**src/rtl/touch_spi_responder.sv**
```systemverilog
// XPT2046-style touch controller emulated as an SPI mode-0 slave, oversampled on FAB_CLK.
// Optional build macro TOUCH_AVG_EN turns each snapshot into a rounded running average.
module touch_spi_responder #(
  parameter int SYNC_STAGES = 2,
  parameter int FRAME_BITS  = 24
) (
  input  logic        FAB_CLK,
  input  logic        FAB_RESET,
  input  logic        SPI_SCLK,
  input  logic        SPI_SS_N,
  input  logic        SPI_MOSI,
  output logic        SPI_MISO,
  output logic        SPI_MISO_OE,
  input  logic        SAMPLE_VALID,
  input  logic [11:0] X_POS,
  input  logic [11:0] Y_POS,
  input  logic [11:0] Z1_VAL,
  input  logic [11:0] Z2_VAL,
  input  logic        TOUCHED,
  output logic        PENIRQ_N,
  output logic        CMD_VALID,
  output logic [7:0]  CMD_BYTE,
  output logic [1:0]  DBG_STATE
);
  localparam int CW = $clog2(FRAME_BITS + 1);

  typedef enum logic [1:0] {IDLE = 2'd0, CMD = 2'd1, DATA = 2'd2, IGNORE = 2'd3} state_t;
  state_t state_q;

  logic [SYNC_STAGES-1:0] sclk_sync_q, ss_sync_q, mosi_sync_q, fill_q;
  logic              sclk_prev_q, ss_prev_q;
  logic              sclk_s, ss_s, mosi_s, sclk_rise, sclk_fall, ss_fall;
  logic [CW-1:0]     cnt_q, cnt_d;
  logic [6:0]        cmd_sr_q;
  logic [7:0]        cmd_d, cmd_byte_q;
  logic [11:0]       x_q, y_q, z1_q, z2_q, resp_q, resp_d;
  logic              mode8_q, pen_en_q, miso_q, miso_d, oe_q, penirq_n_q, cmd_valid_q;

  assign sclk_s    = sclk_sync_q[SYNC_STAGES-1];
  assign ss_s      = ss_sync_q[SYNC_STAGES-1];
  assign mosi_s    = mosi_sync_q[SYNC_STAGES-1];
  assign sclk_rise = sclk_s & ~sclk_prev_q;
  assign sclk_fall = ~sclk_s & sclk_prev_q;
  // SAMPLE_VALID and CMD_VALID are single-cycle strobes with no back-pressure.
  assign ss_fall   = ~ss_s & ss_prev_q;
  assign cmd_d     = {cmd_sr_q, mosi_s};
  assign cnt_d     = (cnt_q == CW'(FRAME_BITS)) ? cnt_q : cnt_q + CW'(1);

  always_comb begin
    resp_d = 12'h000;
    case (cmd_d[6:4])
      3'b001:  resp_d = y_q;
      3'b101:  resp_d = x_q;
      3'b011:  resp_d = z1_q;
      3'b100:  resp_d = z2_q;
      default: resp_d = 12'h000;
    endcase
  end

  // Bit to present for the next rising edge: rising r in 10..21 carries resp[21-r].
  always_comb begin
    miso_d = 1'b0;
    for (int i = 0; i < 12; i++) begin
      if ((int'(cnt_q) + 1 == 21 - i) && (!mode8_q || i >= 4)) miso_d = resp_q[i];
    end
  end

`ifdef TOUCH_AVG_EN
  logic snap_loaded_q;

  function automatic logic [11:0] avg12(input logic [11:0] a, input logic [11:0] b);
    logic [12:0] s;
    s = {1'b0, a} + {1'b0, b} + 13'd1;
    return s[12:1];
  endfunction

  always_ff @(posedge FAB_CLK) begin
    if (FAB_RESET) begin
      snap_loaded_q <= 1'b0;
      x_q <= '0; y_q <= '0; z1_q <= '0; z2_q <= '0;
    end else if (SAMPLE_VALID) begin
      snap_loaded_q <= 1'b1;
      x_q  <= snap_loaded_q ? avg12(x_q, X_POS)   : X_POS;
      y_q  <= snap_loaded_q ? avg12(y_q, Y_POS)   : Y_POS;
      z1_q <= snap_loaded_q ? avg12(z1_q, Z1_VAL) : Z1_VAL;
      z2_q <= snap_loaded_q ? avg12(z2_q, Z2_VAL) : Z2_VAL;
    end
  end
`else
  always_ff @(posedge FAB_CLK) begin
    if (FAB_RESET) begin
      x_q <= '0; y_q <= '0; z1_q <= '0; z2_q <= '0;
    end else if (SAMPLE_VALID) begin
      x_q <= X_POS; y_q <= Y_POS; z1_q <= Z1_VAL; z2_q <= Z2_VAL;
    end
  end
`endif

  always_ff @(posedge FAB_CLK) begin
    if (FAB_RESET) begin
      sclk_sync_q <= '0;
      ss_sync_q   <= '1;
      mosi_sync_q <= '0;
      fill_q      <= '0;
      sclk_prev_q <= 1'b0;
      ss_prev_q   <= 1'b0;
      state_q     <= IDLE;
      cnt_q       <= '0;
      cmd_sr_q    <= '0;
      cmd_byte_q  <= 8'h00;
      cmd_valid_q <= 1'b0;
      resp_q      <= '0;
      mode8_q     <= 1'b0;
      pen_en_q    <= 1'b1;
      miso_q      <= 1'b0;
      oe_q        <= 1'b0;
      penirq_n_q  <= 1'b1;
    end else begin
      sclk_sync_q <= {sclk_sync_q[SYNC_STAGES-2:0], SPI_SCLK};
      ss_sync_q   <= {ss_sync_q[SYNC_STAGES-2:0], SPI_SS_N};
      mosi_sync_q <= {mosi_sync_q[SYNC_STAGES-2:0], SPI_MOSI};
      fill_q      <= {fill_q[SYNC_STAGES-2:0], 1'b1};
      sclk_prev_q <= sclk_s;
      // Until the chain holds real samples SS_N is not trusted, so a select held low
      // across reset never looks like a fresh falling edge.
      ss_prev_q   <= fill_q[SYNC_STAGES-1] ? ss_s : 1'b0;
      cmd_valid_q <= 1'b0;
      oe_q        <= ~ss_s;
      penirq_n_q  <= ~(TOUCHED & pen_en_q & ss_s);
      if (ss_s) begin
        state_q  <= IDLE;
        cnt_q    <= '0;
        cmd_sr_q <= '0;
        miso_q   <= 1'b0;
      end else begin
        case (state_q)
          IDLE: if (ss_fall) begin
            state_q <= CMD;
            cnt_q   <= '0;
          end
          CMD: if (sclk_rise) begin
            cnt_q    <= cnt_d;
            cmd_sr_q <= cmd_d[6:0];
            if (cnt_q == CW'(7)) begin
              if (cmd_d[7]) begin
                cmd_byte_q  <= cmd_d;
                cmd_valid_q <= 1'b1;
                resp_q      <= resp_d;
                mode8_q     <= cmd_d[3];
                pen_en_q    <= (cmd_d[1:0] == 2'b00);
                state_q     <= DATA;
              end else begin
                state_q <= IGNORE;
              end
            end
          end
          DATA: begin
            if (sclk_rise) cnt_q <= cnt_d;
            if (sclk_fall) miso_q <= miso_d;
          end
          default: begin
            if (sclk_rise) cnt_q <= cnt_d;
            miso_q <= 1'b0;
          end
        endcase
      end
    end
  end

  assign SPI_MISO    = miso_q;
  assign SPI_MISO_OE = oe_q;
  assign PENIRQ_N    = penirq_n_q;
  assign CMD_VALID   = cmd_valid_q;
  assign CMD_BYTE    = cmd_byte_q;
  assign DBG_STATE   = state_q;
endmodule

```
**config.mk**
```make
export PLATFORM = asap7
export DESIGN_NAME = touch_spi_responder
export DESIGN_NICKNAME = d
export VERILOG_FILES = /design/src/rtl/touch_spi_responder.sv
export SDC_FILE = /design/constraint.sdc
export NUM_CORES = 1
export LEC_CHECK = 0
export BUFFER_PORTS_ARGS = -buffer_cell BUFx4_ASAP7_75t_R
export CORE_MARGIN = 2
export CORE_UTILIZATION = 30
export CORNER = WC
export CTS_CLUSTER_SIZE = 8
export DETAILED_ROUTE_END_ITERATION = 8
export GPL_ROUTABILITY_DRIVEN = 0
export PLACE_DENSITY = 0.5
export SYNTH_ARGS = -nofsm -noshare
export SYNTH_HDL_FRONTEND = slang
export SYNTH_SLANG_ARGS = --single-unit
```
**constraint.sdc**
```tcl
# times in ps, capacitances in fF
create_clock -name FAB_CLK -period 1020 [get_ports FAB_CLK]
set_clock_uncertainty 20 [all_clocks]
set_input_delay 0 -clock FAB_CLK [delete_from_list [all_inputs] [get_ports FAB_CLK]]
set_output_delay 0 -clock FAB_CLK [all_outputs]
set_load 0.5 [all_outputs]
```
==> run summary, run 1 <==
The placed cell area is 69.53 um^2. Prior to clock tree synthesis, the placed netlist has a worst setup slack of 507.7 ps. Max-cap violations in this run came to 0.

The final critical-path setup slack came out at 508.4 ps. The signal on the critical path passes through INVx1, OR3x1, OA222x2, NAND2x1, OA211x2. Summed over all cells, the static leakage comes to ~1.1 uW.

The clock-pin slew reported for the worst setup and hold paths after clock tree synthesis is 48 ps. The worst-case vdd ir drop came out at ~0.7 mV. The kind of cell with the highest combined delay along the critical path is flip-flops. The post-synthesis area per instance came out at 0.1297 um^2. For this run, the top clock speed supported by timing is between 1500 and 2000 MHz.

The critical path is of the flip-flop to flip-flop type. Measured on the finished design, the core utilization comes to 0.3793. The transition at the pin with the smallest max-transition slack came out at around 260 ps.

Gates resized during post-CTS repair numbered 0. From synthesis to final layout, the design area changed by 23.44%. The clock latency of the later-clocked register in the worst-skew pair came out at 98 ps. The detailed-route via count came out at between 4000 and 5000.

The overall routing resource usage came out at 0.04654. The remaining global-route overflow came out at 0. The starting density of the core came out at 0.3073. The number of DRC violations after detailed-routing iteration 0 came out at 153. The clock period could shrink to 511.6 ps. The data arrival time of the critical path came out at between 500 and 600 ps. The register-to-register setup slack is between 500 and 600 ps. The first global-routing pass estimated about 2200 um of wire.

The tightest slew margin relative to the limit is 0.1832. Counting distinct cell types in the post-synthesis netlist gives 33. Clock tree synthesis selected as its root buffer the cell BUFx4_ASAP7_75t_R.

The core region is ~220 um^2. In the layout the commonest cells are 168 x BUFx2_ASAP7_75t_R, 97 x DFFHQNx1_ASAP7_75t_R, 82 x NAND2x1_ASAP7_75t_R. The routed via count divided by cell count is 6.141.

After synthesis the netlist holds a flip-flop and latch count of 97. The mean routed wirelength per cell came out at 1.814 um. The number of global-route vias before repair is 4451. The die area is roughly 370 um^2. Counting instances, the worst hold path has a depth of 5. The run finished with clean final reports. The die is 19.11 um tall. The worst setup path is launched from a flip-flop. Setup violations remaining at the end of the flow were counted as 0. The clock sink count came out at 97. The slowest stage of the critical path belongs to the cell DFFHQNx1_ASAP7_75t_R. The netlist area before placement came out at 68.50 um^2. For this run, asynchronously set or reset flops after synthesis account for 0. The terminating pin of the worst hold path is y_q[6]. The total area of sequential cells came out at 28.29 um^2. The level count of the clock H-tree is 3. In this run the worst path has a maximum fanout of 16. The cell area after layout is roughly 85 um^2. The final clock period utilization by the worst path is 0.5016. The count of unresolved DRC violations after routing is 0. In this run the deepest clock path goes through 2 buffers.

The number of buffers inserted during clock tree synthesis came out at 9. The total inserted antenna cells is 0. The total iterations of the first detailed-routing run is 3. In the final timing run, aggregate negative setup slack is 0 ps.

For this run, the leading register cell type out of synthesis is DFFHQNx1_ASAP7_75t_R. In this run the core area contains 55 standard-cell rows. Once detail routing completed, the nets flagged for antenna violations numbered 0. The sequential element share of the synthesized area is 0.4129. Synthesis produced 528 cells. The x dimension of the die is approximately 19 um. The worst register-to-register path begins at cmd_sr_q[5]. The half-perimeter wire length after detailed placement came out at between 1000 and 1500 um. The count of fill cells added during filler insertion came out at 1071.

The number of failing hold endpoints at the final stage is 0. Setup repair after global routing left no endpoint under its margin. Leaving out fill and tap cells, the most frequent cell in the layout is BUFx2_ASAP7_75t_R. The delay of the slowest cell on the worst path came out at around 150 ps. The number of warnings issued by yosys came out at 1. TritonCTS built the clock tree. The count of buffers added on input and output ports is slightly below 70. The top-level port count came out at 69.

In the final layout, the share of cells above drive strength 1 is 0.5768. The endpoint identified for the worst register-to-register timing path is resp_q[2]. The max-slew violation count came out at 0.

The buffers inserted during post-CTS setup optimization came out at 0. The element type at the critical path end is a flip-flop. The path depth of the worst reg2reg path came out at 5. In this run, post-CTS hold repair placed approximately 130 buffers. The path class of the tightest hold or removal check is input pin to flip-flop.

The total detailed-routing wirelength is 1417 um. The synthesized net count came out at between 500 and 600. The largest net degree at the start of global routing came out at 60. The final net count is just over 700.

The number of buffers and inverters on the critical path is 1. Power spread over the standard cell area amounts to about 2200 nW/um^2. The required time at the worst-slack endpoint is 1076 ps.

The startpoint identified for the worst hold timing path is Y_POS[6]. The area occupied by multi-input gates is 28.77 um^2.
-- flip-flops by register name, summed over array words and instances, names as in the netlist, 2 cells and up --
register	count
resp_q	12
x_q	12
y_q	12
z1_q	12
z2_q	12
CMD_BYTE	8
cmd_sr_q	7
cnt_q	5
DBG_STATE	2
fill_q	2
mosi_sync_q	2
sclk_sync_q	2
ss_sync_q	2
-- routing by layer --
layer,vias to the layer above,track usage,routed length (um)
M2,2575,0.09743,581
M7,-,0,0
M4,50,0.01438,69
M3,168,0.09772,704
M5,0,0.01588,62
M6,0,0,0
M1,2003,-,-
-- worst reg2reg max path, stage delays in order (launching register included) --
cell and delay (ps):
DFFHQNx1_ASAP7_75t_R 151, INVx1_ASAP7_75t_R 115, OR3x1_ASAP7_75t_R 84, OA222x2_ASAP7_75t_R 62, NAND2x1_ASAP7_75t_R 17, OA211x2_ASAP7_75t_R 43
-- cell families after synthesis --
logic type | synth area share
buffers and inverters | 0.1671
AOI/OAI and AO/OA | 0.2207
and+or+nand+nor | 0.1992
DFF | 0.4129
-- where the power goes --
group / total (uW) / leakage (uW) / switching [uW] / internal, uW
Clock: 70.8 / 0.0514 / 32.6 / 38.1
Combinational: 25.2 / 0.766 / 7.80 / 16.6
Sequential: 94.2 / 0.265 / 2.63 / 91.3
Total: 190 / 1.08 / 43.0 / 146
-- layout make-up --
| class | instances | area share |
|---|---|---|
| inverter | 45 | 0.02500 |
| multi-input combinational | 278 | 0.3402 |
| clock inverter | 3 | 0.008967 |
| tap | 110 | 0.03794 |
| timing repair buffer | 235 | 0.2261 |
| clock buffer | 13 | 0.02725 |
| sequential | 97 | 0.3345 |
-- stage by stage --
step           cells  hold slack, ps  total power (uW)
5_1_grt          781           3.970             195.2
3_5_place_dp     601           24.69             114.2
4_1_cts          742          -64.79             188.7
6_report         781           10.72             190.1
3_3_place_gp     601           23.46             114.1
2_1_floorplan    528          -10.37             111.4
-- worst max-delay path by stage --
stage,from,to,slack (ps),cells after the start
final,cmd_sr_q[5],resp_q[2],508,5
after global routing,cmd_sr_q[5],resp_q[0],482,5
after CTS,cmd_sr_q[5],resp_q[2],502,5
after detailed placement,cmd_sr_q[5],resp_q[2],508,5
after global placement,cmd_sr_q[5],resp_q[2],507,5
after floorplan,DBG_STATE[1],CMD_BYTE[3],558,8
-- cells in the mapped netlist, drive strengths merged, types with 6 or more instances --
cell,number,area share
NOR2,8,0.010
OA211,80,0.14
BUF,108,0.14
AND3,12,0.015
OA21,16,0.024
AND2,21,0.027
NAND2,82,0.10
DFFHQN,97,0.41
INV,45,0.030
AO21,17,0.022
OR3,9,0.011
OA222,6,0.015
Note: power is estimated with default switching activity, not from simulation.
==> run 2: changes to the inputs <==
Settings changed: ABC_AREA set to 1, PLACE_DENSITY 0.5 to 0.52.
Clock period 1020 ps to 410 ps, I/O delays scaled along.
==> run summary, run 2 <==
The run finished with clean final reports. The mean routed wirelength per cell is 1.752 um (-3.4%). Ranked by total cell area, the synthesized netlist is headed by DFFHQNx1_ASAP7_75t_R 44%, OA21x2_ASAP7_75t_R 18%, INVx1_ASAP7_75t_R 6.1%.

The count of different cell masters after synthesis is 27 (-18%). The core box area is 208.6 um^2 (-6.4%). The data arrival time of the critical path came to 471 ps (-97 ps). The required time at the worst-slack endpoint is 472 ps (-605 ps). The final critical-path setup slack is 0.7763 ps (-507.6 ps). The critical path is of the flip-flop to flip-flop type. The clock sink count came to 97 (unchanged). The delay of the slowest cell on the worst path is 120 ps (-31 ps). The total power density per cell area came out at 4653 nW/um^2 (+110%). The transition at the pin with the smallest max-transition slack is 174.8 ps (-86.55 ps). The routed via count divided by cell count was 5.961 (-2.9%). The cell count after placement was 671 (+12%). The residual antenna-violating net count after detailed routing is 0 (unchanged).

The post-layout minimum cycle time was 409.2 ps (-102.4 ps). The cell row count came out at 53 (-3.6%). The endpoint identified for the worst register-to-register timing path is cnt_q[2]. The remaining global-route overflow came out at 0 (unchanged). The overall routing resource usage is 0.05428 (+0.007742). The number of standard cells in the final layout excluding fillers was 892 (+14%). The amount of wire on M4 after detailed routing is 110 um (+59%). The critical path launch point is cnt_q[0].

The cell that appears most often on the critical path is AND3x1_ASAP7_75t_R. The first-pass GRT wire length was 2457 um (+11%). The maximum clock rate was 2444 MHz (+25%). The x dimension of the die came to 18.65 um (-2.4%).

Leaving out fill and tap cells, the most frequent cell in the layout is BUFx2_ASAP7_75t_R. The launching element type of the critical path is a flip-flop. The maximum net fanout on the critical path is 6 (-10).

The number of instances in the synthesized netlist is 505 (-4.4%). The number of global-route vias before repair came out at 5025 (+13%). The number of buffers inserted during clock tree synthesis is 9 (unchanged). Setup repair after global routing could not meet its margin everywhere. The height of the die was 18.65 um (-2.4%). The total detailed-routing wirelength is 1563 um (+10%). The synthesis-to-layout area growth came out at 41.87%. The netlist area before placement was 64.36 um^2 (-6.0%). TritonCTS built the clock tree. The share of cells above drive strength 1 came out at 0.5802 (+0.003402). The number of synthesized register bits is 97 (unchanged). The total iterations of the first detailed-routing run is 3 (unchanged). The sequential element share of the synthesized area was 0.4395 (+0.02657). The detailed-route via count is 5317 (+11%). The level count of the clock H-tree is 3 (unchanged).

Among all stages on the critical path, the largest delay is contributed by DFFHQNx1_ASAP7_75t_R. STA classifies the critical path endpoint as a flip-flop. The startpoint identified for the worst hold timing path is FAB_RESET.

The number of failing hold endpoints at the final stage is 0 (unchanged). The die area is 347.7 um^2 (-4.8%). The clock latency of the later-clocked register in the worst-skew pair is 97 ps (about the same).

The post-synthesis area per instance is 0.1274 um^2 (-1.8%). The tightest slew margin relative to the limit came to 0.4537 (+0.2705). The register-to-register setup slack came out at 0.8 ps (-508 ps).

The worst-case vdd ir drop is 1.575 mV (+130%). The clock tree buffer depth came out at 2 (unchanged). The path with the worst hold slack has its endpoint at sclk_prev_q.

The final clock period utilization by the worst path came out at 0.9981 (+0.4965). The synthesized design spends more area on one cell type than any other, namely DFFHQNx1_ASAP7_75t_R. The M2 wire length is 623 um (+7.2%). The final net count is 837 (+16%). The M3 wire length was 775 um (+10%). The largest net degree at the start of global routing is 49 (-18%). The synthesized net count is 560 (-3.9%). The half-perimeter wire length after detailed placement was 1069 um (+3.7%). The clock-pin slew reported for the worst setup and hold paths after clock tree synthesis came out at 43 ps (-5 ps). The share of the synthesized area in the top cell type came to 0.4395 (+0.02657). The share of async-settable or async-resettable flops after synthesis is 0 (unchanged). The complex-gate fraction of the synthesized area is 0.3348 (+0.1141).

The parity-gate share of the synthesized area counting xor and xnor cells came out at 0.002492 (+0.002492). The number of DRC violations after detailed-routing iteration 0 is 126 (-18%). The top-level port count is 69 (unchanged). In this run the critical register-to-register path is launched from cnt_q[0].

The final setup violation count is 0 (unchanged). The final core utilization is 0.4376 (+0.05833). The count of unresolved DRC violations after routing came out at 0 (unchanged). The path depth of the worst reg2reg path is 7 (+2). The reported max-cap violation count came out at 0 (unchanged). The reported leakage power came out at 1.230 uW (+14%). The starting density of the core came to 0.3085 (+0.001194). The synthesized-area fraction occupied by and/or/nand/nor cells was 0.1135 (-0.08573). The class of the most critical hold timing path is input pin to flip-flop. In the layout the commonest cells are 222 x BUFx2_ASAP7_75t_R, 114 x OA21x2_ASAP7_75t_R, 97 x DFFHQNx1_ASAP7_75t_R. CTS placed an instance of BUFx4_ASAP7_75t_R at the clock tree root. The signal on the critical path passes through BUFx3, NAND2x2, OR4x1, AND3x1, INVx1, AND3x1, OA21x2.

The number of cells on the worst hold path is 6 (+1). The share of synthesized cell area in full adder, half adder and majority cells was 0 (unchanged). The most used flip-flop cell after synthesis is DFFHQNx1_ASAP7_75t_R. The max-slew violation count is 0 (unchanged). Yosys instantiated no cell more often than OA21x2_ASAP7_75t_R.

The total inserted antenna cells is 0 (unchanged). The commonest cells after synthesis are 114 x OA21x2_ASAP7_75t_R, 97 x DFFHQNx1_ASAP7_75t_R, 90 x INVx1_ASAP7_75t_R. The pre-CTS worst setup slack is 1.045 ps (-506.6 ps). The number of buffers added on ports was 68 (unchanged). The largest family of logic cells by synthesized area is compound AO/OA/AOI/OAI gates. The number of warnings issued by yosys was 1 (unchanged).
-- run 2: cell count changes after synthesis, moves of 24 or more --
| cell | previous run | this run |
|---|---|---|
| OA21x2_ASAP7_75t_R | 16 | 114 |
| NAND2x1_ASAP7_75t_R | 82 | 22 |
| INVx1_ASAP7_75t_R | 41 | 90 |
| OA211x2_ASAP7_75t_R | 80 | 0 |
| BUFx2_ASAP7_75t_R | 88 | 32 |
| AO32x1_ASAP7_75t_R | 0 | 24 |
-- run 2: cell families after synthesis --
family          Yosys count
compound gates          203
xor+xnor                  1
buf+inv                 127
flops                    97
simple gates             77
-- run 2: worst max-delay path by stage --
stage | end | slack, ps
floorplan | resp_q[2] | -9
global placement | CMD_BYTE[7] | 7
detailed placement | CMD_BYTE[7] | 1
CTS | SPI_MISO | -3
global route | SPI_MISO | -13
finish | cnt_q[2] | 0.8
-- run 2: report_power, final --
| part | switching, uW | internal, uW | leakage, uW |
|---|---|---|---|
| clock network | 74.9 | 48.0 | 0.0269 |
| registers | 2.47 | 227 | 0.265 |
| logic | 24.5 | 46.7 | 0.937 |
-- run 2: worst max-delay path: cells and delay by family, from the launching register on --
kind / cells / cell delay [ps]
simple gates: 4 / 141
compound gates: 1 / 33
flops: 1 / 120
buf+inv: 2 / 80
-- run 2: per-layer routing --
metal  vias to the layer above  track usage  part of all wire
M7                           -            0                 0
M4                          42      0.01938             0.070
M6                           0            0                 0
M5                           0      0.01715             0.035
M1                        2239            -                 -
M2                        2837       0.1173              0.40
M3                         199       0.1101              0.50
-- run 2: stage by stage --
| step | cell area [um^2] | hold WS, ps | TNS (ps) | power (uW) |
|---|---|---|---|---|
| global placement | 73.85 | 29.86 | 0 | 283.8 |
| finish | 91.30 | 4.254 | 0 | 424.8 |
| detailed placement | 73.85 | 30.19 | 0 | 283.9 |
| CTS | 86.27 | -75.34 | -4.987 | 417.8 |
| floorplan | 64.41 | -9.027 | -153.6 | 269.6 |
| global route | 91.30 | 0.06212 | -124.5 | 436.3 |
-- run 2: timing repair --
item                                    in CTS  in global routing
endpoints found under the hold margin       66                 57
setup buffers                                3                  4
hold buffers                               141                 58
endpoints found under the setup margin      12                 24
gates resized for setup                      5                 11
pin swaps                                    2                  9
cloned                                       0                  0
-- run 2: cell type report --
cell class / instances / area [um^2]
sequential: 97 / 28.29
clock buffer: 12 / 1.312
tap: 106 / 3.091
inverter: 92 / 4.097
multi-input combinational: 281 / 29.60
timing repair buffer: 301 / 24.63
fill: 1075 / 117.3
clock inverter: 3 / 0.2916
==> run 3: changes to the inputs <==
Settings changed: PLACE_DENSITY 0.52 to 0.5.
Clock period 410 ps to 440 ps, I/O delays scaled along.
==> run summary, run 3 (same netlist as run 2, synthesis figures left out) <==
The worst register-to-register path begins at sclk_sync_q[1]. The area occupied by multi-input gates was 29.04 um^2 (-1.9%). The reported leakage power was 1.179 uW (-4.1%). The overall routing resource usage is 0.05216 (-0.002127).

The count of unresolved DRC violations after routing is 0 (unchanged). The TritonCTS clock tree is built. The mean routed wirelength per cell came out at 1.720 um (-1.8%). The total detailed-routing wirelength was 1519 um (-2.8%). The master of the slowest instance on the critical path is DFFHQNx1_ASAP7_75t_R.

The count of fill cells added during filler insertion came out at 1074 (-0.093%). The worst hold path startpoint is X_POS[4]. Leaving out fill and tap cells, the most frequent cells in the layout are 220 x BUFx2_ASAP7_75t_R, 114 x OA21x2_ASAP7_75t_R, 97 x DFFHQNx1_ASAP7_75t_R. The path depth of the worst reg2reg path is 7 (unchanged). The final setup violation count came to 0 (unchanged). The required time at the worst-slack endpoint is 497 ps (+25 ps). The first-pass GRT wire length came to 2371 um (-3.5%). The routed via count divided by cell count came out at 5.963 (about the same). After global routing, the most crowded layer is M2. The level count of the clock H-tree was 3 (unchanged). The total iterations of the first detailed-routing run is 3 (unchanged). The final clock period utilization by the worst path came out at 0.9618 (-0.03626). The tightest slew margin relative to the limit is 0.2265 (-0.2272).

The share of cells above drive strength 1 is 0.5624 (-0.01773). The path with the worst hold slack has its endpoint at x_q[4]. The delay of the slowest cell on the worst path was 96 ps (-24 ps). The number of failing hold endpoints at the final stage came out at 0 (unchanged).

The final core utilization came out at 0.4315 (-0.006080). The remaining global-route overflow came to 0 (unchanged). The synthesis-to-layout area growth is 39.90%. The max-slew violation count came out at 0 (unchanged). The total power density per cell area came out at 4676 nW/um^2 (+0.49%). The critical path is of the flip-flop to flip-flop type. The buffer type at the clock tree root is BUFx4_ASAP7_75t_R. The x dimension of the die came to 18.65 um (unchanged). The residual antenna-violating net count after detailed routing is 0 (unchanged).

The maximum clock rate came out at 2363 MHz (-3.3%). The half-perimeter wire length after detailed placement is 1038 um (-2.9%). The worst setup path is launched from a flip-flop.

The buffers inserted during post-CTS setup optimization is 0 (-3). The final critical-path setup slack was 16.79 ps (+16.01 ps). The data arrival time of the critical path came out at 480 ps (+9 ps). The reported max-cap violation count came out at 0 (unchanged). The global-route track usage on M3 came to 0.1011 (-0.008936). The post-layout minimum cycle time is 423.2 ps (+13.99 ps). The kind of cell adding the most delay to the critical path is simple AND/OR/NAND/NOR gates. The top-level port count came out at 69 (unchanged).

The clock-pin slew reported for the worst setup and hold paths after clock tree synthesis is 40 ps (-3 ps). The run finished with clean final reports. The worst hold margin came to 6.389 ps (+2.135 ps). The M4 usage is 0.01645 (-0.002930). The maximum net fanout on the critical path is 23 (+17). The cell with the most instances on the worst path is AND3x1_ASAP7_75t_R. The critical path goes through INVx2, AND2x2, AND3x1, AND4x2, BUFx4f, AND3x1, AO21x1. The die area came out at 347.7 um^2 (unchanged). The number of cells on the worst hold path was 5 (-1). The transition at the pin with the smallest max-transition slack came to 247.5 ps (+72.71 ps). The number of buffers added on ports is 68 (unchanged). The number of global-route vias before repair is 4860 (-3.3%). The most common cell after layout, fill and taps aside is BUFx2_ASAP7_75t_R. The number of DRC violations after detailed-routing iteration 0 is 121 (-4.0%). The clock latency of the later-clocked register in the worst-skew pair was 96 ps (about the same). The aggregate negative setup slack came to 0 ps (unchanged). The total inserted antenna cells is 0 (unchanged). In this run the critical register-to-register path is captured at CMD_BYTE[7]. The height of the die is 18.65 um (unchanged). The cell row count came to 53 (unchanged). The number of buffers inserted during clock tree synthesis is 9 (unchanged). The register-to-register setup slack came out at 17 ps (+16 ps). The clock sink count is 97 (unchanged). The clock tree buffer depth came out at 2 (unchanged). The starting density of the core is 0.3085 (unchanged). The largest net degree at the start of global routing is 49 (unchanged). The total area of sequential cells is 28.29 um^2 (unchanged). The worst-case vdd ir drop is 1.704 mV (+8.2%). The element type at the critical path end is a flip-flop. The M2 track demand over resource came out at 0.1177 (+0.0004186). The pre-CTS worst setup slack is 7.720 ps (+6.674 ps). The final net count came out at 827 (-1.2%). The path class of the tightest hold or removal check is input pin to flip-flop. The number of buffers and inverters on the critical path came out at 2 (unchanged). Setup repair after global routing left no endpoint under its margin.

The detailed-route via count came to 5265 (-0.98%). The core box area came to 208.6 um^2 (unchanged).
run 3: power breakdown:
| group | internal, uW | switching (uW) |
|---|---|---|
| clock network | 71.1 | 68.4 |
| registers | 212 | 2.28 |
| logic | 43.9 | 22.5 |
run 3: metrics by stage:
step,std cells,area [um^2],power [uW]
global placement,659,72.62,264.2
detailed placement,659,72.62,264.2
floorplan,505,64.36,251.3
global route,883,90.03,433.3
CTS,812,84.80,415.6
finish,883,90.03,421.0
run 3: worst max path at each step:
stage,start,endpoint,depth (start not counted)
after global placement,sclk_sync_q[1],CMD_BYTE[7],7
after detailed placement,sclk_sync_q[1],CMD_BYTE[7],7
after global routing,sclk_sync_q[1],CMD_BYTE[7],7
after CTS,sclk_sync_q[1],CMD_BYTE[7],7
final,sclk_sync_q[1],CMD_BYTE[7],7
after floorplan,sclk_sync_q[1],resp_q[2],9
run 3: layout make-up:
cell class | count | area share
clock buffer | 15 | 0.02300
clock inverter | 1 | 0.001296
inverter | 92 | 0.04534
multi-input combinational | 281 | 0.3226
sequential | 97 | 0.3142
tap | 106 | 0.03433
timing repair buffer | 291 | 0.2593
run 3: per-layer routing:
layer | part of all wire | wire (um)
M2 | 0.43 | 648
M3 | 0.47 | 720
M4 | 0.059 | 90
M5 | 0.039 | 60
M6 | 0 | 0
M7 | 0 | 0
run 3: worst reg2reg max path, stage delays in order (launching register included):
cell                  delay, ps
DFFHQNx1_ASAP7_75t_R         96
INVx2_ASAP7_75t_R            21
AND2x2_ASAP7_75t_R           34
AND3x1_ASAP7_75t_R           41
AND4x2_ASAP7_75t_R           57
BUFx4f_ASAP7_75t_R           53
AND3x1_ASAP7_75t_R           55
AO21x1_ASAP7_75t_R           28
run 3: repair_timing:
item | in CTS | in global routing
resized for setup | 0 | 2
hold buffers | 137 | 71
endpoints found under the setup margin | 0 | 7
endpoints found under the hold margin | 64 | 52
